File: src/rtl/bram_client_pkg.sv
// Shared defaults, credit-width helper and FIFO safety assertions for the
// block-RAM read client.

`ifndef BRAM_CLIENT_PKG_MACROS
`define BRAM_CLIENT_PKG_MACROS
`define BRC_ASSERT_NO_OVERFLOW(clk, rst, push, full) \
    assert property (@(posedge clk) disable iff (rst) !((push) && (full)))
`define BRC_ASSERT_NO_UNDERFLOW(clk, rst, pop, empty) \
    assert property (@(posedge clk) disable iff (rst) !((pop) && (empty)))
`endif

package bram_client_pkg;

    localparam int DEFAULT_DATA_SIZE = 32;
    localparam int DEFAULT_ADDR_SIZE = 9;
    localparam int DEFAULT_RSP_DEPTH = 4;

    // Width able to hold every value 0..depth, i.e. a full credit count.
    function automatic int credit_width(input int depth);
        return $clog2(depth + 1);
    endfunction

endpackage

File: src/rtl/bram_rsp_fifo.sv
// Register-based synchronous response FIFO: push/pop, occupancy and a head
// word read straight from storage (no bypass, so data is always registered).

module bram_rsp_fifo
    import bram_client_pkg::*;
#(
    parameter int DATA_SIZE = DEFAULT_DATA_SIZE,
    parameter int DEPTH     = DEFAULT_RSP_DEPTH
) (
    input  logic                           CLK,
    input  logic                           RST,
    input  logic                           push,
    input  logic [DATA_SIZE-1:0]           push_data,
    input  logic                           pop,
    output logic [credit_width(DEPTH)-1:0] occ,
    output logic [DATA_SIZE-1:0]           head,
    output logic                           empty
);

    localparam int PTR_W = $clog2(DEPTH);
    localparam int OCC_W = credit_width(DEPTH);

    logic [DATA_SIZE-1:0] mem [DEPTH];
    logic [PTR_W-1:0]     wr_ptr;
    logic [PTR_W-1:0]     rd_ptr;
    logic [OCC_W-1:0]     count;
    logic                 full;

    // NOTE: the storage is only a few registers, so it is reset along with the
    // pointers; that makes the head word read as zero straight after reset.
    always_ff @(posedge CLK) begin
        if (RST) begin
            wr_ptr <= '0;
            rd_ptr <= '0;
            count  <= '0;
            for (int i = 0; i < DEPTH; i++) begin
                mem[i] <= '0;
            end
        end else begin
            if (push) begin
                mem[wr_ptr] <= push_data;
                wr_ptr      <= wr_ptr + 1'b1;
            end
            if (pop) begin
                rd_ptr <= rd_ptr + 1'b1;
            end
            if (push && !pop) begin
                count <= count + 1'b1;
            end else if (!push && pop) begin
                count <= count - 1'b1;
            end
        end
    end

    assign occ   = count;
    assign head  = mem[rd_ptr];
    assign empty = (count == '0);
    assign full  = (count == OCC_W'(DEPTH));

    a_no_overflow:  `BRC_ASSERT_NO_OVERFLOW(CLK, RST, push, full);
    a_no_underflow: `BRC_ASSERT_NO_UNDERFLOW(CLK, RST, pop, empty);

endmodule

File: src/rtl/bram_read_client.sv
// Initiator-side block-RAM controller: credit-gated read issue with a response
// FIFO for the one-cycle read data, plus write pass-through with hazard stall.

module bram_read_client
    import bram_client_pkg::*;
#(
    parameter int DATA_SIZE = DEFAULT_DATA_SIZE,
    parameter int ADDR_SIZE = DEFAULT_ADDR_SIZE,
    parameter int RSP_DEPTH = DEFAULT_RSP_DEPTH
) (
    input  logic                 CLK,
    input  logic                 RST,

    input  logic                 req_valid,
    output logic                 req_ready,
    input  logic [ADDR_SIZE-1:0] req_addr,

    input  logic                 wr_valid,
    input  logic [ADDR_SIZE-1:0] wr_addr,
    input  logic [DATA_SIZE-1:0] wr_data,

    output logic                 rsp_valid,
    input  logic                 rsp_ready,
    output logic [DATA_SIZE-1:0] rsp_data,

    output logic                 ram_readEnable,
    output logic [ADDR_SIZE-1:0] ram_readAddr,
    input  logic [DATA_SIZE-1:0] ram_readData,
    output logic                 ram_writeEnable,
    output logic [ADDR_SIZE-1:0] ram_writeAddr,
    output logic [DATA_SIZE-1:0] ram_writeData
);

    localparam int OCC_W = credit_width(RSP_DEPTH);

    logic [OCC_W-1:0]     occ;
    logic [OCC_W:0]       credits;
    logic                 inflight;
    logic [ADDR_SIZE-1:0] last_addr;
    logic                 hazard;
    logic                 issue;
    logic                 pop;
    logic                 empty;

    // Outstanding reads = words already queued plus the one on the RAM bus.
    // Depends only on registers and the request/write inputs, never rsp_ready.
    assign credits   = {1'b0, occ} + (OCC_W + 1)'(inflight);
    assign hazard    = wr_valid && (wr_addr == req_addr);
    assign req_ready = !RST && (credits < (OCC_W + 1)'(RSP_DEPTH)) && !hazard;
    assign issue     = req_valid && req_ready;

    assign ram_readEnable  = issue;
    assign ram_readAddr    = issue ? req_addr : last_addr;
    assign ram_writeEnable = wr_valid && !RST;
    assign ram_writeAddr   = wr_addr;
    assign ram_writeData   = wr_data;

    always_ff @(posedge CLK) begin
        if (RST) begin
            inflight <= 1'b0;
        end else begin
            inflight <= issue;
        end
    end

    // NOTE: the held read address carries no reset; it is only observed as the
    // idle value of ram_readAddr, and an issue always overwrites it first.
    always_ff @(posedge CLK) begin
        if (issue) begin
            last_addr <= req_addr;
        end
    end

    assign rsp_valid = !empty;
    assign pop       = rsp_valid && rsp_ready;

    bram_rsp_fifo #(
        .DATA_SIZE (DATA_SIZE),
        .DEPTH     (RSP_DEPTH)
    ) u_rsp_fifo (
        .CLK       (CLK),
        .RST       (RST),
        .push      (inflight),
        .push_data (ram_readData),
        .pop       (pop),
        .occ       (occ),
        .head      (rsp_data),
        .empty     (empty)
    );

endmodule

File: config.mk
export PLATFORM = asap7
export DESIGN_NAME = bram_read_client
export DESIGN_NICKNAME = d
export VERILOG_FILES = /design/src/rtl/bram_client_pkg.sv /design/src/rtl/bram_rsp_fifo.sv /design/src/rtl/bram_read_client.sv
export SDC_FILE = /design/constraint.sdc
export NUM_CORES = 1
export LEC_CHECK = 0
export BUFFER_PORTS_ARGS = -buffer_cell BUFx4_ASAP7_75t_R
export CORE_ASPECT_RATIO = 0.7
export CORE_MARGIN = 1
export CORE_UTILIZATION = 44
export CORNER = BC
export CTS_BUF_LIST = BUFx4_ASAP7_75t_R BUFx8_ASAP7_75t_R
export CTS_CLUSTER_SIZE = 40
export DETAILED_ROUTE_END_ITERATION = 8
export PLACE_DENSITY = 0.65
export SLEW_MARGIN = 20
export SYNTH_ARGS = -nofsm -noshare
export SYNTH_HDL_FRONTEND = slang
export SYNTH_SLANG_ARGS = --single-unit
export TNS_END_PERCENT = 100
File: constraint.sdc
# times in ps, capacitances in fF
create_clock -name CLK -period 540 [get_ports CLK]
set_clock_uncertainty 20 [all_clocks]
set_input_delay 54 -clock CLK [delete_from_list [all_inputs] [get_ports CLK]]
set_output_delay 54 -clock CLK [all_outputs]
set_load 1 [all_outputs]
==> reports/qor.yml, run 1 <==
critical_path:
  reg2reg_depth: 4
  rrSetupSlack_ps: 263
  startpoint_type: "flip-flop"
  r2r-end: "last_addr[7]"
  critical-path-max-stage-delay_ps: 111
  path_cells: "BUFx3 -> OA211x2 -> AO21x1 -> BUFx4"
  cp_top_family: "flip-flops"
  criticalPathCategory: "flip-flop to primary output"
  crit_arrival_ps: 329
  required_ps: 466
  crit_path_max_fanout: 79
  cp.buffers_inverters: 2
  worstSetupEndpointType: "primary output"
  r2r-start: "inflight"
  worst_path_max_delay_cell: "DFFHQNx3"
floorplan:
  coreArea_um2: 232
  die_height_um: 14.8
  dieArea_um2: 301
  rows: 47
  die_width_um: 20.3
  initial_core_util_pct: 44.6
  io_pins: 173
route:
  dr.pass1.iters: 3
  wirelength_um: 2030
  ant_nets: 0
  via_per_inst: 7.43
  drt-initial-drc-count: 172
  route.detailed.wl_per_inst_um: 2.10
  drc_errors: 0
  num_vias: 7187
logic_synthesis:
  syn_area_um2: 103
  synthTopCellsByCount: "147 x DFFHQNx1, 101 x BUFx2, 98 x OA21x2, 98 x OAI21x1, 85 x INVx1"
  async_flop_share_pct: 0
  synth_area_leaders: "DFFHQNx1 41%, OAI21x1 11%, OA21x2 9.7%"
  synth_flop_cell: "DFFHQNx1"
  yosysTopAreaCell: "DFFHQNx1"
  synth_top_area_share_pct: 41.5
  synth_area_per_cell_um2: 0.130
  ys_types: 30
  ys_seq_area_share_pct: 41.5
  ys_ff_latch: 147
  synth_cells: 796
  yosysMostFrequentCell: "DFFHQNx1"
  synth_nets: 883
  ys_warn_count: 1
clocking:
  cts_max_path_buffers: 2
  clkTransAtPathRegs_ps: 16
  cts_root_buf: "BUFx4"
  clk_latency_ps: 58
  cts.sinks: 147
  cts_buffers: 17
  cts.htree.levels: 4
  cts_tree: "done"
  cts_setup_buffers: 0
global_route:
  grt_pass1_wl_um: 3240
  overflow: 0
  grtUsageTotal_pct: 8.25
  grt_pass1_vias: 6834
  grt_max_degree: 80
finish:
  final_cells: 967
  finalNetCount: 947
  antenna_cells: 0
  drive_above_1_share_pct: 39.6
  multiInputGateArea_um2: 48.9
  syn_to_final_growth_pct: 14.5
  fill_cells: 1152
  regArea_um2: 42.9
timing:
  drv_slew: 0
  hold_viol: 0
  setup_tns_ps: 0
  slew_headroom_pct: 38.9
  finalWorstSetupSlack_ps: 137
  fmax_mhz: 2480
  rsz0062_at_grt: "no"
  worst_slew_pin_slew_ps: 196
  period_needed_ps: 403
  setup-violations-final: 0
  finalCritPeriodShare_pct: 74.6
place:
  hpwlAfterDp_um: 1310
  dp.cells: 898
  port_buffers: 108
  pre_cts_ws_ps: 142
  gp_congestion: 0.528
pwr:
  powerDensity_nw_per_um2: 8500
  vdd_drop_max_mv: 2.54
  leakagePower_nw: 78.5
hold_path:
  min-delay-start: "ram_readData[8]"
  holdCritPathClass: "input pin to flip-flop"
  hold_path_depth: 3
  holdPathEnd: "u_rsp_fifo.mem[3][8]"
flow_run:
  maxCapViolCount: 0
status:
  status: "completed"
==> power breakdown <==
part / internal, W / switching [W] / total, W
sequential: 0.000444 / 0.0000250 / 0.000469
clock: 0.000164 / 0.000165 / 0.000329
combinational: 0.000117 / 0.0000913 / 0.000208
==> cell usage in the layout, fill, tap and decap left out, types with 17 or more instances in the layout <==
cell      count
AO22x1       32
DFFHQNx1    146
BUFx8        17
AO21x1       64
NOR2x1       32
INVx1        85
BUFx4       110
BUFx2        32
OA211x2      32
NAND2x1      36
OA21x2       98
OAI21x1      98
==> metal layers <==
metal | routed length (µm) | vias up | share of wire, % | track usage [%]
M1 | - | 2787 | - | -
M2 | 831 | 3903 | 41 | 19.1
M3 | 934 | 357 | 46 | 15.8
M4 | 178 | 114 | 8.8 | 2.84
M5 | 80 | 26 | 3.9 | 2.55
M6 | 3 | 0 | 0.15 | 0.233
M7 | 0 | - | 0 | 0
==> per-stage QoR <==
step                hold WS, ps  utilization, %  total power, W  instance area, µm²
floorplan                  14.3               -        0.000623                 103
global placement           13.8            47.3        0.000687                 110
detailed placement         13.8            47.6        0.000687                 110
CTS                        4.91            50.4         0.00101                 117
global route               2.48            51.1         0.00103                 118
finish                     5.38            51.1         0.00101                 118
==> sequential cells by signal, summed over array words and instances (netlist names), named ones only <==
name / cells
inflight: 1
last_addr: 9
u_rsp_fifo.mem: 128
u_rsp_fifo.occ: 3
u_rsp_fifo.rd_ptr: 2
u_rsp_fifo.wr_ptr: 2
==> layout make-up <==
class                   count  share of cell area, %
multi-input cells         458                   41.4
clock buffers              19                   2.69
inverters                  85                   3.14
well taps                  94                   2.32
repair buffers            151                   13.4
clock inverters            13                  0.875
flip-flops and latches    147                   36.2
==> worst register-to-register path: stages (launching register included) <==
cell      delay (ps)
DFFHQNx1          64
OR3x4             48
AND3x1            33
NAND3x1           58
AO32x2            41
==> timing repair <==
| action | 4_1_cts | 5_1_grt |
|---|---|---|
| hold buffers | 32 | 0 |
| hold endpoints to repair | 128 | 0 |
| resized for setup | 0 | 0 |
==> worst max-delay path by stage <==
stage	from	slack [ps]	cells after the start	endpoint
floorplan	wr_addr[7]	277	6	ram_readAddr[4]
CTS	RST	142	6	ram_readAddr[7]
global placement	RST	140	6	ram_readAddr[7]
finish	flip-flop	137	4	rsp_data[22]
detailed placement	RST	142	6	ram_readAddr[7]
global route	flip-flop	125	4	rsp_data[22]
==> cell families after synthesis <==
logic type                count (synthesis)  share of synthesized area [%]
AOI/OAI and AO/OA                       337                           35.6
buffers and inverters                   191                           11.2
DFF                                     147                           41.5
and+or+nand+nor                         106                           9.30
xor gates and xnor gates                 15                           2.37
Power figures use the tool's default switching activity.
==> run 2: changes to the inputs <==
--- a/config.mk
+++ b/config.mk
@@ -13,7 +13,7 @@
 export CTS_BUF_LIST = BUFx4_ASAP7_75t_R BUFx8_ASAP7_75t_R
 export CTS_CLUSTER_SIZE = 40
 export DETAILED_ROUTE_END_ITERATION = 8
-export PLACE_DENSITY = 0.65
+export PLACE_DENSITY = 0.67
 export SLEW_MARGIN = 20
 export SYNTH_ARGS = -nofsm -noshare
 export SYNTH_HDL_FRONTEND = slang
==> constraint.sdc (replaced) <==
# times in ps, capacitances in fF
create_clock -name CLK -period 370 [get_ports CLK]
set_clock_uncertainty 20 [all_clocks]
set_input_delay 37 -clock CLK [delete_from_list [all_inputs] [get_ports CLK]]
set_output_delay 37 -clock CLK [all_outputs]
set_load 1 [all_outputs]
==> run 2 against run 1 <==
  * Non-clock buffer count up 47
  * First-iteration DRC count up 24%
  * Utilization rose by 1.2 points
  * Sequential power rose by 45%
  * Critical endpoint is now ram_readAddr[7]
  * Largest power group unchanged
  * Highest routed layer unchanged
==> reports/qor.yml, run 2 (same netlist as run 1, synthesis figures left out) <==
floorplan:
  die_width_um: 20.3  # unchanged
  initial_core_util_pct: 44.6  # unchanged
  coreArea_um2: 232  # unchanged
  io_pins: 173  # unchanged
  dieArea_um2: 301  # unchanged
  rows: 47  # unchanged
  die_height_um: 14.8  # unchanged
timing:
  finalWorstSetupSlack_ps: 14.4  # was 137 ps
  slew_headroom_pct: 47.6  # was 38.9%
  hold_viol: 0  # unchanged
  setup_tns_ps: 0  # unchanged
  finalCritPeriodShare_pct: 96.1
  setup-violations-final: 0  # unchanged
  drv_slew: 0  # unchanged
  worst_slew_pin_slew_ps: 168  # was 196 ps
  rsz0062_at_grt: "no"  # unchanged
  fmax_mhz: 2810
  period_needed_ps: 356
critical_path:
  crit_cells: 5  # was 4
  r2r-start: "u_rsp_fifo.occ[0]"  # was inflight
  endpoint: "ram_readAddr[7]"  # was rsp_data[22]
  required_ps: 313  # was 466 ps
  worstSetupEndpointType: "primary output"  # unchanged
  criticalPathCategory: "flip-flop to primary output"  # unchanged
  worst_path_max_delay_cell: "NAND3x1"  # was DFFHQNx3
  cp.buffers_inverters: 1  # was 2
  crit_start: "u_rsp_fifo.occ[0]"
  critical-path-max-stage-delay_ps: 55  # was 111 ps
  crit_path_max_fanout: 11  # was 79
  cp_top_family: "simple AND/OR/NAND/NOR gates"  # was flip-flops
  crit_arrival_ps: 299  # was 329 ps
  rrSetupSlack_ps: 118  # was 263 ps
  path_cells: "OR3x4 -> AND3x1 -> NAND3x1 -> AO32x2 -> BUFx4"  # was BUFx3 -> OA211x2 -> AO21x1 -> BUFx4
  startpoint_type: "flip-flop"  # unchanged
  reg2reg_depth: 4  # unchanged
  r2r-end: "last_addr[7]"  # unchanged
pwr:
  leakagePower_nw: 78.4  # was 78.5 nW
  powerDensity_nw_per_um2: 12400  # was 8500 nW/µm²
  power_w: 0.00151  # was 0.00101 W
  vdd_drop_max_mv: 3.58  # was 2.54 mV
finish:
  multiInputGateArea_um2: 48.9  # unchanged
  drive_above_1_share_pct: 42.7  # was 39.6%
  antenna_cells: 0  # unchanged
  syn_to_final_growth_pct: 17.2  # was 14.5%
  largest_register: "u_rsp_fifo.mem"  # unchanged
  largest_reg_flops: 128  # unchanged
  final_cells: 1014  # was 967
  mostFrequentLayoutCell: "DFFHQNx1"  # unchanged
  finalNetCount: 994  # was 947
  final_core_util_pct: 52.3  # was 51.1%
  final_cell_mix: "146 x DFFHQNx1, 112 x BUFx4, 98 x OAI21x1, 98 x OA21x2, 85 x INVx1"  # was 146 x DFFHQNx1, 110 x BUFx4, 98 x OAI21x1, 98 x OA21x2, 85 x INVx1
  fill_cells: 1231  # was 1,152
  regArea_um2: 42.9  # unchanged
place:
  dp.cells: 908  # was 898
  pre_cts_ws_ps: 68.8  # was 142 ps
  port_buffers: 108  # unchanged
  hpwlAfterDp_um: 1270  # was 1310 µm
  gp_congestion: 0.531  # was 0.528
global_route:
  overflow: 0  # unchanged
  grtUsageTotal_pct: 7.92  # was 8.25%
  grt_max_degree: 65  # was 80
  grt_pass1_wl_um: 3130  # was 3240 µm
  grt_pass1_vias: 6455  # was 6,834
route:
  ant_nets: 0  # unchanged
  dr.pass1.iters: 3  # unchanged
  drt-initial-drc-count: 214  # was 172
  via_per_inst: 7.08  # was 7.43
  wirelength_um: 1920  # was 2030 µm
  num_vias: 7180  # was 7,187
  drc_errors: 0  # unchanged
  route.detailed.wl_per_inst_um: 1.89  # was 2.10 µm
clocking:
  cts_buffers: 17  # unchanged
  cts.sinks: 147  # unchanged
  clkTransAtPathRegs_ps: 13  # was 16 ps
  cts_setup_buffers: 0  # unchanged
  cts.htree.levels: 4  # unchanged
  clk_latency_ps: 58  # about the same
  cts_tree: "done"  # unchanged
  cts_root_buf: "BUFx4"  # unchanged
  cts_max_path_buffers: 2  # unchanged
  cts_resized: 0  # unchanged
flow_run:
  maxCapViolCount: 0  # unchanged
status:
  status: "completed"  # unchanged
hold_path:
  holdCritPathClass: "input pin to flip-flop"  # unchanged
==> run 2: layout make-up <==
type | instances | area share, %
tap | 94 | 2.26
clock inverter | 8 | 0.518
timing repair buffer | 198 | 15.1
clock buffer | 24 | 3.23
sequential | 147 | 35.4
multi-input combinational | 458 | 40.4
inverter | 85 | 3.07
==> run 2: timing repair <==
action                                 in CTS  in global routing
setup endpoints to repair                   0                  0
hold buffers                               73                  1
endpoints found under the hold margin     138                  1
==> run 2: worst min-delay path by stage <==
stage	startpoint	endpoint	cells past startpoint
after floorplan	last_addr[0]	last_addr[0]	1
after global placement	last_addr[3]	last_addr[3]	1
after detailed placement	last_addr[6]	last_addr[6]	1
after CTS	ram_readData[8]	u_rsp_fifo.mem[3][8]	4
after global routing	ram_readData[11]	u_rsp_fifo.mem[3][11]	4
final	ram_readData[25]	u_rsp_fifo.mem[3][25]	4
==> run 2: power by group <==
group	internal, W	switching [W]
clock	0.000280	0.000231
combinational	0.000177	0.000137
sequential	0.000648	0.0000312
==> run 2: worst reg2reg max path: stages (launching register included) <==
cell	delay, ps
DFFHQNx1	54
OR3x4	40
AND3x1	32
NAND3x1	56
AO32x2	40
==> run 2: metal layers <==
layer	track usage [%]	wire length (µm)	up-vias
M2	20.4	886	3865
M1	-	-	2880
M3	13.5	803	288
M6	0.127	4	0
M5	2.50	71	20
M7	0	0	-
M4	2.66	151	127
==> run 2: through the flow <==
step | cell area [µm²] | hold WS, ps
6_report | 121 | 3.40
5_1_grt | 121 | 0.499
4_1_cts | 121 | 0.960
3_5_place_dp | 111 | 13.7
3_3_place_gp | 111 | 13.6
2_1_floorplan | 103 | 14.3
==> run 3: changes to the inputs <==
--- a/config.mk
+++ b/config.mk
@@ -5,7 +5,7 @@
 export SDC_FILE = /design/constraint.sdc
 export NUM_CORES = 1
 export LEC_CHECK = 0
-export BUFFER_PORTS_ARGS = -buffer_cell BUFx4_ASAP7_75t_R
+export BUFFER_PORTS_ARGS = -buffer_cell BUFx2_ASAP7_75t_R
 export CORE_ASPECT_RATIO = 0.7
 export CORE_MARGIN = 1
 export CORE_UTILIZATION = 44
==> run 3 against run 2 <==
  * Routed wire length increased by 0.63%
  * Total power shrank 3.6%
  * Maximum frequency grew 0.93%
  * Die area unchanged
  * Largest cell class unchanged
  * Critical endpoint unchanged
  * Highest routed layer unchanged
  * Via count grew 2.5%
  * Worst hold slack gained 0.087 ps
  * Worst setup slack better by 3.3 ps
==> reports/qor.yml, run 3 (same netlist as run 1, synthesis figures left out) <==
status:
  status: "completed"  # unchanged
clocking:
  cts_tree: "done"  # unchanged
  cts.htree.levels: 4  # unchanged
  cts_root_buf: "BUFx4"  # unchanged
  cts_resized: 0  # unchanged
  cts_hold_buf: 128  # was 73
  cts_max_path_buffers: 2  # unchanged
  cts_setup_buffers: 0  # unchanged
  cts.sinks: 147  # unchanged
  clk_latency_ps: 58  # about the same
  cts_buffers: 17  # unchanged
  clkTransAtPathRegs_ps: 14  # was 13 ps
pwr:
  power_frac_comb_pct: 20.6  # was 20.8%
  leakagePower_nw: 77.6  # was 78.4 nW
  p_int_w: 0.00105  # was 0.00111 W
  power_w: 0.00145  # was 0.00151 W
  powerDensity_nw_per_um2: 11900  # was 12,400 nW/µm²
  p_sw_share_pct: 27.3  # was 26.5%
  seq_power_share_pct: 46.5  # was 45.2%
  clkPwrFrac_pct: 32.9  # was 34.0%
  vdd_drop_max_mv: 3.49  # was 3.58 mV
  switchingPower_w: 0.000396  # was 0.000400 W
critical_path:
  rrSetupSlack_ps: 117  # was 118 ps
  worst_path_max_delay_cell: "NAND3x1"  # unchanged
  cp_top_family: "simple AND/OR/NAND/NOR gates"  # unchanged
  crit_path_max_fanout: 11  # unchanged
  worstSetupEndpointType: "primary output"  # unchanged
  crit_arrival_ps: 295  # was 299 ps
  cp.buffers_inverters: 1  # unchanged
  critical-path-max-stage-delay_ps: 55  # about the same
  path_cells: "OR3x4 -> AND3x1 -> NAND3x1 -> AO32x2 -> BUFx2"  # was OR3x4 -> AND3x1 -> NAND3x1 -> AO32x2 -> BUFx4
  criticalPathCategory: "flip-flop to primary output"  # unchanged
  required_ps: 313  # about the same
  startpoint_type: "flip-flop"  # unchanged
floorplan:
  dieArea_um2: 301  # unchanged
  initial_core_util_pct: 44.6  # unchanged
  die_width_um: 20.3  # unchanged
  rows: 47  # unchanged
  io_pins: 173  # unchanged
  die_height_um: 14.8  # unchanged
  coreArea_um2: 232  # unchanged
timing:
  fmax_mhz: 2840  # was 2810 MHz
  rsz0062_at_grt: "no"  # unchanged
  hold_viol: 0  # unchanged
  setup_tns_ps: 0  # unchanged
  period_needed_ps: 352  # was 356 ps
  finalCritPeriodShare_pct: 95.2  # was 96.1%
  setup-violations-final: 0  # unchanged
  drv_slew: 0  # unchanged
  slew_headroom_pct: 27.5  # was 47.6%
  worst_slew_pin_slew_ps: 232  # was 168 ps
global_route:
  m3_usage_pct: 14.0  # was 13.5%
  m2_usage_pct: 19.7  # was 20.4%
  overflow: 0  # unchanged
  grt_max_degree: 95  # was 65
  m4_usage_pct: 2.48  # was 2.66%
  grt_pass1_vias: 6642  # was 6,455
  grt_pass1_wl_um: 3120  # was 3130 µm
  busiest_layer: "M2"  # unchanged
  grtUsageTotal_pct: 7.89  # was 7.92%
finish:
  mostFrequentLayoutCell: "BUFx2"  # was DFFHQNx1
  syn_to_final_growth_pct: 18.0  # was 17.2%
  largest_register: "u_rsp_fifo.mem"  # unchanged
  final_cell_mix: "247 x BUFx2, 146 x DFFHQNx1, 98 x OAI21x1, 98 x OA21x2, 85 x INVx1"  # was 146 x DFFHQNx1, 112 x BUFx4, 98 x OAI21x1, 98 x OA21x2, 85 x INVx1
  largest_reg_flops: 128  # unchanged
  antenna_cells: 0  # unchanged
  drive_above_1_share_pct: 46.3  # was 42.7%
  fill_cells: 1227  # was 1,231
  finalNetCount: 1056  # was 994
flow_run:
  maxCapViolCount: 0  # unchanged
hold_path:
  holdCritPathClass: "input pin to flip-flop"  # unchanged
route:
  num_vias: 7363  # was 7,180
  via_per_inst: 6.85  # was 7.08
  drt-initial-drc-count: 120  # was 214
  drc_errors: 0  # unchanged
  dr.pass1.iters: 3  # unchanged
  wirelength_um: 1930  # was 1920 µm
  ant_nets: 0  # unchanged
  route.detailed.wl_per_inst_um: 1.80  # was 1.89 µm
place:
  gp_congestion: 0.525  # was 0.531
  port_buffers: 108  # unchanged
  hpwlAfterDp_um: 1180  # was 1270 µm
run 3: cell type report:
class | count | area (µm²) | area share, %
clock buffers | 21 | 3.46 | 2.83
clock inverters | 10 | 0.714 | 0.586
inverters | 85 | 3.72 | 3.05
multi-input cells | 458 | 48.9 | 40.1
flip-flops and latches | 147 | 42.9 | 35.2
well taps | 94 | 2.74 | 2.25
repair buffers | 260 | 19.5 | 16.0
run 3: worst reg2reg max path, stage by stage (launching register included):
cell,delay [ps]
DFFHQNx1,55
OR3x4,40
AND3x1,32
NAND3x1,56
AO32x2,40
run 3: worst paths after layout:
check,from,to,depth (start not counted)
worst min register to register,last_addr[6],last_addr[6],1
worst min-delay path,ram_readData[16],u_rsp_fifo.mem[2][16],4
worst max-delay path,u_rsp_fifo.occ[0],ram_readAddr[7],5
worst max register to register,u_rsp_fifo.occ[0],last_addr[7],4
run 3: metal layers:
layer	routed length, µm	vias up
M4	155	123
M5	74	20
M2	864	3911
M6	1	0
M7	0	-
M1	-	3005
M3	834	304
run 3: power by group through the flow:
stage,combinational (W),sequential (W),clock [W]
after floorplan,0.000219,0.000689,0
after global placement,0.000275,0.000694,0
after detailed placement,0.000274,0.000694,0
after CTS,0.000298,0.000675,0.000483
after global routing,0.000315,0.000676,0.000500
final,0.000299,0.000675,0.000477
run 3: through the flow:
stage                     cell area (µm²)  std cells  hold WS (ps)  utilization, %  setup slack, ps
final                                 122       1075          3.49            52.7             17.7
after global routing                  122       1075        0.0448            52.7             4.84
after CTS                             121       1063        0.0828            52.3             16.4
after detailed placement              108        904          13.8            46.4             80.8
after global placement                108        904          13.7            46.4             82.9
after floorplan                       103        796          14.3               -              141
